--- config.mk ---
export PLATFORM = asap7
export DESIGN_NAME = instr_loader
export DESIGN_NICKNAME = d
export VERILOG_FILES = /design/src/rtl/instr_loader.sv
export SDC_FILE = /design/constraint.sdc
export NUM_CORES = 1
export LEC_CHECK = 0
export BUFFER_PORTS_ARGS = -buffer_cell BUFx2_ASAP7_75t_R
export CORE_UTILIZATION = 54
export CORNER = BC
export CTS_BUF_LIST = BUFx16f_ASAP7_75t_R
export DETAILED_ROUTE_END_ITERATION = 7
export GPL_TIMING_DRIVEN = 0
export PLACE_DENSITY = 0.88
export SYNTH_ARGS = -nofsm -noshare
export SYNTH_HDL_FRONTEND = slang
export SYNTH_SLANG_ARGS = --single-unit
--- constraint.sdc ---
# times in ps, capacitances in fF
create_clock -name clk -period 270 [get_ports clk]
set_input_delay 81 -clock clk [delete_from_list [all_inputs] [get_ports clk]]
set_output_delay 81 -clock clk [all_outputs]
set_load 1 [all_outputs]
--- src/rtl/instr_loader.sv ---
// Instruction memory loader: streams a program of load_len words into the
// instruction memory while holding the core in reset, then releases it.
module instr_loader #(
    parameter int DEPTH = 64,
    parameter int AW    = 6
) (
    input  logic          clk,
    input  logic          reset,
    input  logic          load_start,
    input  logic [AW:0]   load_len,
    input  logic          in_valid,
    input  logic [31:0]   in_data,
    output logic          in_ready,
    output logic          im_we,
    output logic [AW-1:0] im_addr,
    output logic [31:0]   im_wdata,
    output logic          core_reset,
    output logic          busy,
    output logic          done,
    output logic          err,
    output logic [31:0]   checksum
);

    localparam logic [1:0] IDLE  = 2'd0;
    localparam logic [1:0] LOAD  = 2'd1;
    localparam logic [1:0] FLUSH = 2'd2;
    localparam logic [1:0] RUN   = 2'd3;

    logic [1:0]    state_reg;
    logic [AW:0]   count_reg;
    logic [AW:0]   len_reg;
    logic          we_reg;
    logic [AW-1:0] addr_reg;
    logic [31:0]   wdata_reg;
    logic [31:0]   csum_reg;
    logic          err_reg;
    logic          done_reg;

    logic len_ok;
    logic can_start;
    logic hs;

    assign len_ok    = (load_len != '0) && (load_len <= (AW+1)'(DEPTH));
    assign can_start = (state_reg == IDLE) || (state_reg == RUN);
    assign hs        = in_valid && (state_reg == LOAD);

    assign in_ready   = (state_reg == LOAD);
    assign busy       = (state_reg == LOAD) || (state_reg == FLUSH);
    assign core_reset = (state_reg != RUN);
    assign done       = done_reg;
    assign err        = err_reg;
    assign checksum   = csum_reg;
    assign im_we      = we_reg;
    assign im_addr    = addr_reg;
    assign im_wdata   = wdata_reg;

    always_ff @(posedge clk) begin
        if (reset) begin
            state_reg <= IDLE;
            count_reg <= '0;
            len_reg   <= '0;
            we_reg    <= 1'b0;
            addr_reg  <= '0;
            wdata_reg <= '0;
            csum_reg  <= '0;
            err_reg   <= 1'b0;
            done_reg  <= 1'b0;
        end else begin
            we_reg   <= hs;
            done_reg <= 1'b0;

            if (hs) begin
                addr_reg  <= count_reg[AW-1:0];
                wdata_reg <= in_data;
                count_reg <= count_reg + (AW+1)'(1);
                csum_reg  <= csum_reg ^ in_data;
                if (count_reg == len_reg - (AW+1)'(1))
                    state_reg <= FLUSH;
            end

            // FLUSH covers the cycle in which the last word is being written
            if (state_reg == FLUSH) begin
                state_reg <= RUN;
                done_reg  <= 1'b1;
            end

            // Requests during LOAD/FLUSH are deliberately ignored
            if (can_start && load_start) begin
                if (len_ok) begin
                    state_reg <= LOAD;
                    count_reg <= '0;
                    csum_reg  <= '0;
                    err_reg   <= 1'b0;
                    len_reg   <= load_len;
                end else begin
                    err_reg <= 1'b1;
                end
            end
        end
    end

endmodule

* Yosys cells after proc, flatten, opt, wreduce, memory -nomap -nowiden
Cells that the tools add are included.
** Operators by class
- Equal/unequal tests :: 5
- Order comparisons :: 1
- Bitwise operators :: 1
- Add/subtract/negate cells :: 2
- Divide/modulo/power cells :: 0
- Multipliers :: 0
- Reductions and logical operators :: 8
- Muxes and demuxes :: 13
- Shifts and indexed selects :: 0
** Operators by type and width (number)
- 2-to-1 mux 32 bit :: 3
- XOR 32 bit :: 1
- 2-to-1 mux 7 bit :: 3
- 2-to-1 mux 2 bit :: 5
- adder 7 x 1 -> 7 bit (second input constant) :: 1
- equality test 7 bit :: 1
- <= comparator 7 bit (second input constant) :: 1
- nonzero test 7 bit :: 1
- subtractor 7 x 1 -> 7 bit (second input constant) :: 1
- equality test 2 bit (second input constant) :: 2
- logical AND 1 bit :: 3
- equality test 2 x 1 -> 1 bit (second input constant) :: 1
- logical NOT 2 bit :: 1
- logical OR 1 bit :: 2
- 2-to-1 mux 1 bit :: 2
- inequality test 2 bit (second input constant) :: 1
- AND reduction 2 bit :: 1
** Storage, ports and cells
- Memory bits (read-only) :: 0
- Memories kept :: 0
- Register bits :: 89
- Memory bits (writable) :: 0
- Output and inout port bits :: 76
- Input bits :: 43
- Latch bits :: 0

* Logic depth before layout (Yosys ltp)
Gate-level depths: netlist of run 1.
- Word-level depth :: 7
- Gate-level depth with buffers :: 6
- Mapped depth without buffers :: 5

* Worst setup path after synthesis of run 1
OpenSTA, ideal clock, no wires.
- Kind :: input to register
- Start point :: input port load_len[3]
- End point :: register len_reg[5]
- Arrival time :: 212.8 ps
- Slack :: 42.0 ps
- Data required time :: 254.8 ps
- Stages :: 6
- Buffers on the path :: 1
- Cells stage by stage :: OR4x1 OA21x2 OR3x2 BUFx6f NAND2x1 OA211x2
** On the way
- Cells in the longest elaborated chain, start to end :: 3
- Elaborated cells between the ends (all ways) :: 4
** Ends and longest elaborated chain
- from (decl) :: line 10 : input logic [AW:0] load_len,
- <= comparator 7 bit / nonzero test 7 bit (equally long branches) :: line 43 : assign len_ok = (load_len != '0) && (load_len <= (AW+1)'(DEPTH));
- logical AND 1 bit (*) :: line 43
- AND reduction 2 bit (no line) (*)
- to (signal assigned) :: line 94 : len_reg <= load_len;
- to (decl) :: line 31 : logic [AW:0] len_reg;
Every way passes the cells marked *; elsewhere a longest branch is shown, timed or not.
A chain may end at the register's enable or synchronous reset.

* Worst setup path in the final report of run 1
- Start point :: register state_reg[0]
- End point :: output port busy
** On the way
- Cells in the longest elaborated chain, start to end :: 2
- Elaborated cells between the ends (all ways) :: 3
** Ends and longest elaborated chain
- from (decl) :: line 29 : logic [1:0] state_reg;
- from (signal assigned) :: line 59 : state_reg <= IDLE;
- from (signal assigned) :: line 78 : state_reg <= FLUSH;
- from (signal assigned) :: line 83 : state_reg <= RUN;
- equality test 2 x 1 -> 1 bit / equality test 2 bit (equally long branches) :: line 48 : assign busy = (state_reg == LOAD) || (state_reg == FLUSH);
- logical OR 1 bit (*) :: line 48
- to (decl) :: line 18 : output logic busy,
Marks and branches as above.

==> results.yml, run 1 <==
global_routing:
  grt_max_degree: 14
  first_global_vias: 4369
  grt_use_total: 0.0984
  overflow: 0
  grt_pass1_wl_mm: 1.97
timing:
  report.final.slew_viol_count: 0
  period_minus_slack_ps: 224
  setup_tns_ps: 0
  fin_crit_sh: 0.831
  max_freq_mhz: 4460
  relSlewSlack: 0.859
  whs_ps: 45.0
  finalHoldViolCount: 0
  fin_skew_ps: 3.34
  rsz0062_at_grt: "false"
  finalSetupViolCount: 0
  tightest_slew_ps: 45.2
  fin_ws_ps: 45.5
synth:
  synth_compound_area_frac: 0.165
  syn-cell-area_um2: 58.2
  synth_comb_area_leader: "simple AND/OR/NAND/NOR gates"
  yosys-top-cells-area: "DFFHQNx1 (45%), OA211x2 (9.0%), INVx1 (8.4%), AND3x1 (6.0%), OR3x1 (5.9%)"
  async_flop_share: 0
  yosys_warnings: 1
  synth_top_area_cell: "DFFHQNx1"
  synthCells: 481
  synthAdderAreaFrac: 0
  synth_nets: 524
  yosysSeqAreaShare: 0.446
  synth_seq_cells: 89
  yosysUniqueCellTypes: 27
  yosys.area_share.simple: 0.235
  synthFlopType: "DFFHQNx1"
  synth_top_area_frac: 0.446
  synth.avg_cell_area_um2: 0.121
  synthXorXnorAreaFrac: 0.0331
placed_design:
  pre_cts_ws_ps: 22.4
  gp_congestion: 0.556
  dp_hpwl_um: 952
  io_buffers: 118
worst_hold_path:
  hp-class: "reg2reg"
floorplan:
  num_rows: 38
  die_w_um: 12.4
  die-area_um2: 153
  io-pin-count: 119
  core_area_um2: 106
  fp.dieH_um: 12.4
  start_util: 0.550
finish:
  insertedDiodeCount: 0
  syn_to_final_growth_pct: 24.1
  layout-drive-gt1-share: 0.410
  final_nets: 653
  fill_cells: 553
critical_path:
  critPathTopFamily: "flip-flops"
  cp.arrival_ps: 143
  worst_setup_path_end_kind: "output port"
  start_kind: "register"
  rrSetupSlack_ps: 64
  max_stage_delay_ps: 53
  path_buf_inv: 2
  crit_fanout: 7
  slowest_stage: "DFFHQNx1"
  path_cells: "XNOR2x2 > INVx1 > BUFx2"
  critical_path_required_ps: 189
  critical_path_class: "reg2out"
detailed_routing:
  drt_iter0_markers: 108
  num_vias: 4453
  drtAntennaViolNets: 0
  wl_per_cell_um: 1.76
  drt-total-wl_mm: 1.22
  drcViolationCount: 0
  drt-vias-per-instance: 6.45
  firstDrtPassIters: 4
clock_tree:
  root_buffer: "BUFx16f"
  clock_latency_ps: 37
  cts_resized: 0
  cts_inserted_buffers: 9
  cts_setup_buffers: 0
  hold_buffers: 0
  htree_levels: 3
  cts_tree: "done"
  clk_pin_slew_ps: 9
  cts.sinks: 89
  clk_path_buf_depth: 2
pwr:
  power_per_cell_area_nw_per_um2: 16800
  power_mw: 1.21
  leakagePower_nw: 48.9
  ir_worst_vdd_uv: 7310
run_status:
  status: "finished, final reports clean"
run:
  drv_cap: 0
cell families (layout without fill, tap and decap cells):
kind of cell,after synthesis,count (layout)
simple gates,151,151
xor+xnor,12,12
flops,89,89
compound gates,90,90
buf+inv,139,272
area by class of cell:
cell class / count / area, um2 / share of cell area
buffer: 27 / 2.11 / 0.0293
clock buffer: 9 / 2.89 / 0.0400
clock inverter: 6 / 0.350 / 0.00484
inverter: 112 / 4.90 / 0.0678
multi-input combinational: 253 / 25.2 / 0.349
sequential: 89 / 26.0 / 0.359
tap: 76 / 2.22 / 0.0307
timing repair buffer: 118 / 8.60 / 0.119
final timing paths:
check	end	startpoint	cells past startpoint
worst min register to register	count_reg[5]$_SDFF_PP0_	count_reg[5]$_SDFF_PP0_	1
worst max register to register	count_reg[6]$_SDFF_PP0_	state_reg[1]$_SDFF_PP0_	5
worst max-delay path	busy	state_reg[0]$_SDFF_PP0_	3
worst min-delay path	count_reg[5]$_SDFF_PP0_	count_reg[5]$_SDFF_PP0_	1
power by group:
part / internal [mW] / total, mW / switching, mW
registers: 0.531 / 0.542 / 0.0111
clock network: 0.309 / 0.508 / 0.199
logic: 0.0832 / 0.161 / 0.0776
cell usage after synthesis, types with 2 or more instances:
master      n
BUFx2      21
AND3x1     40
OA21x2      2
INVx1     112
DFFHQNx1   89
XNOR2x2     8
NAND2x1    31
NOR3x1      4
AND2x2      7
XOR2x2      4
OR2x2      23
OA211x2    45
OR5x1       2
BUFx3       5
AOI21x1     2
AO21x1     35
OR3x1      39
OAI21x1     3
layer usage:
| layer | share of wire | GRT usage | wire [um] | vias to the layer above |
|---|---|---|---|---|
| M7 | 0 | 0 | 0 | - |
| M6 | 0 | 0 | 0 | 0 |
| M2 | 0.36 | 0.214 | 437 | 2306 |
| M4 | 0.10 | 0.0308 | 123 | 80 |
| M5 | 0.058 | 0.0411 | 71 | 0 |
| M3 | 0.48 | 0.196 | 584 | 269 |
| M1 | - | - | - | 1798 |
worst register-to-register path, delay by kind of cell (launching register included):
family | cells | stage delay (ps)
xor+xnor | 1 | 27
buf+inv | 1 | 22
flops | 1 | 48
simple gates | 3 | 100
layout by cell type (no fill, tap or decap):
cell / instances
AND4x1: 1
OA211x2: 45
BUFx16f: 9
AO32x1: 1
OR5x1: 2
DFFHQNx1: 89
OAI21x1: 3
INVx2: 6
OR4x1: 1
OA21x2: 2
OR2x4: 1
BUFx3: 5
OR3x1: 39
AOI21x1: 2
XOR2x2: 4
INVx1: 112
AND3x1: 40
OR3x2: 1
NAND2x1: 31
NOR3x1: 4
OR2x2: 23
BUFx2: 139
OA31x2: 1
AND2x2: 7
AO21x1: 35
BUFx6f: 1
AOI211x1: 1
XNOR2x2: 8
NAND3x1: 1
metrics by stage:
step | utilization | instance area, um2 | std cells
floorplan | - | 58.2 | 481
global placement | 0.652 | 69.0 | 675
detailed placement | 0.652 | 69.0 | 675
CTS | 0.683 | 72.3 | 690
global route | 0.683 | 72.3 | 690
finish | 0.683 | 72.3 | 690
Note: power is estimated with default switching activity, not from simulation.
==> run 2: changes to the inputs <==
--- a/config.mk
+++ b/config.mk
@@ -6,12 +6,12 @@
 export NUM_CORES = 1
 export LEC_CHECK = 0
 export BUFFER_PORTS_ARGS = -buffer_cell BUFx2_ASAP7_75t_R
-export CORE_UTILIZATION = 54
+export CORE_UTILIZATION = 49
 export CORNER = BC
 export CTS_BUF_LIST = BUFx16f_ASAP7_75t_R
 export DETAILED_ROUTE_END_ITERATION = 7
 export GPL_TIMING_DRIVEN = 0
-export PLACE_DENSITY = 0.88
+export PLACE_DENSITY = 0.84
 export SYNTH_ARGS = -nofsm -noshare
 export SYNTH_HDL_FRONTEND = slang
 export SYNTH_SLANG_ARGS = --single-unit
==> constraint.sdc (replaced) <==
# times in ps, capacitances in fF
create_clock -name clk -period 184 [get_ports clk]
set_input_delay 55.2 -clock clk [delete_from_list [all_inputs] [get_ports clk]]
set_output_delay 55.2 -clock clk [all_outputs]
set_load 1 [all_outputs]
==> results.yml, run 2 (synthesis results as in run 1) <==
run_status:
  status: "finished with violations"
  violations: "negative setup slack"
placed_design:
  placed_area_um2: 69.4
  io_buffers: 118
  dp_hpwl_um: 970
  gp_congestion: 0.536
detailed_routing:
  routed-wl-m4_um: 117
  wl_per_cell_um: 1.76
  drtAntennaViolNets: 0
  num_vias: 4507
  drt-vias-per-instance: 6.44
  wl_m2_um: 451
  dr_wl_m3_um: 602
  drt_iter0_markers: 73
  firstDrtPassIters: 4
  drt-total-wl_mm: 1.23
  drcViolationCount: 0
critical_path:
  path_buf_inv: 2
  endpoint: "busy"
  path_cells: "XNOR2x2 > INVx1 > BUFx3"
  critPathLaunch: "state_reg[0]$_SDFF_PP0_"
  slowest_stage: "DFFHQNx2"
  critical_path_required_ps: 129
  max_stage_delay_ps: 49
  start_kind: "register"
  r2r_start: "state_reg[0]$_SDFF_PP0_"
  rrSetupSlack_ps: -4
  critical_path_class: "reg2out"
  critPathTopFamily: "flip-flops"
  worst_setup_path_end_kind: "output port"
  cp.depth: 3
  rr_worst_depth: 5
  crit_fanout: 4
  cp.arrival_ps: 137
  reg2reg_to: "checksum[6]$_SDFF_PP0_"
timing:
  fin_ws_ps: -8.54
  max_freq_mhz: 5190
  relSlewSlack: 0.860
  period_minus_slack_ps: 193
  fin_skew_ps: 3.23
  finalHoldViolCount: 0
  report.final.slew_viol_count: 0
  rsz0062_at_grt: "true"
  setup_tns_ps: -64.1
  finalSetupViolCount: 32
  fin_crit_sh: 1.05
  tightest_slew_ps: 44.7
finish:
  fill_cells: 617
  postLayoutCellArea_um2: 73.4
  insertedDiodeCount: 0
  final_nets: 659
  final_cell_mix: "BUFx2 (132), INVx1 (111), DFFHQNx1 (86), OA211x2 (45), AND3x1 (40)"
  syn_to_final_growth_pct: 26.1
  layout-drive-gt1-share: 0.423
  final_common_cell: "BUFx2"
floorplan:
  core_area_um2: 117
  start_util: 0.497
  fp.dieH_um: 12.9
  die_w_um: 12.9
  io-pin-count: 119
  num_rows: 40
  die-area_um2: 166
pwr:
  ir_worst_vdd_uv: 14500
  leakagePower_nw: 50.4
  switching_share: 0.238
  seqPwrFrac: 0.445
  p_sw_mw: 0.426
  power_per_cell_area_nw_per_um2: 24400
  clkPwrFrac: 0.418
  combPwrFrac: 0.137
  p_int_mw: 1.36
global_routing:
  first_global_vias: 4465
  grt_max_degree: 14
  grt_pass1_wl_mm: 1.99
  overflow: 0
  grt_use_total: 0.0912
clock_tree:
  clk_path_buf_depth: 2
  cts.sinks: 89
  cts_tree: "done"
  clock_latency_ps: 38
  cts_inserted_buffers: 9
  hold_buffers: 0
  root_buffer: "BUFx16f"
  clk_pin_slew_ps: 10
  htree_levels: 3
worst_hold_path:
  hp-class: "in2reg"
run:
  drv_cap: 0
## run 2: changes by cell type in the layout (fill, tap and decap cells not counted), moves of 3 or more
cell	change
DFFHQNx1	-3
BUFx2	-7
BUFx3	+6
BUFx4f	+5
DFFHQNx2	+3
## run 2: per-layer routing
layer	track usage	part of all wire	up-vias
M7	0	0	-
M6	0	0	0
M5	0.0316	0.050	0
M4	0.0392	0.095	74
M3	0.189	0.49	249
M2	0.186	0.37	2374
M1	-	-	1810
## run 2: final cells by class
type,instances,area [um2],area share
multi-input cells,253,25.2,0.344
clock inverters,6,0.350,0.00477
plain buffers,27,2.39,0.0326
flip-flops and latches,89,26.0,0.354
inverters,112,4.97,0.0678
repair buffers,124,9.21,0.126
clock buffers,9,2.89,0.0393
well taps,80,2.33,0.0318
## run 2: stage by stage
step | hold WS (ps) | power, mW | setup slack [ps] | std cells | util
3_3_place_gp | 43.8 | 1.05 | -34.9 | 679 | 0.592
3_5_place_dp | 46.0 | 1.05 | -36.2 | 679 | 0.592
5_1_grt | 36.8 | 1.82 | -11.9 | 700 | 0.626
4_1_cts | 38.0 | 1.79 | -9.37 | 699 | 0.625
6_report | 37.9 | 1.79 | -8.54 | 700 | 0.626
2_1_floorplan | 41.6 | 0.977 | -16.4 | 481 | -
## run 2: worst min path at each step
stage	from	end	slack, ps	cells after the start
final	load_len[1]	len_reg[1]$_SDFFE_PP0P_	38	2
after global routing	load_len[1]	len_reg[1]$_SDFFE_PP0P_	37	2
after CTS	load_len[1]	len_reg[1]$_SDFFE_PP0P_	38	2
after detailed placement	err$_SDFFE_PP0P_	err$_SDFFE_PP0P_	46	2
after global placement	count_reg[5]$_SDFF_PP0_	count_reg[5]$_SDFF_PP0_	44	1
after floorplan	count_reg[5]$_SDFF_PP0_	count_reg[5]$_SDFF_PP0_	42	1
## run 2: timing repair
action | 4_1_cts | 5_1_grt
setup buffers | 5 | 1
setup endpoints to repair | 68 | 59
pin swaps | 3 | 3
resized for setup | 9 | 4
## run 2: power groups by stage
stage                     sequential, mW  combinational, mW  clock [mW]
after floorplan                    0.812              0.164           0
after global placement             0.814              0.235           0
after detailed placement           0.814              0.239           0
after CTS                          0.796              0.245       0.751
after global routing               0.795              0.257       0.772
final                              0.795              0.245       0.748
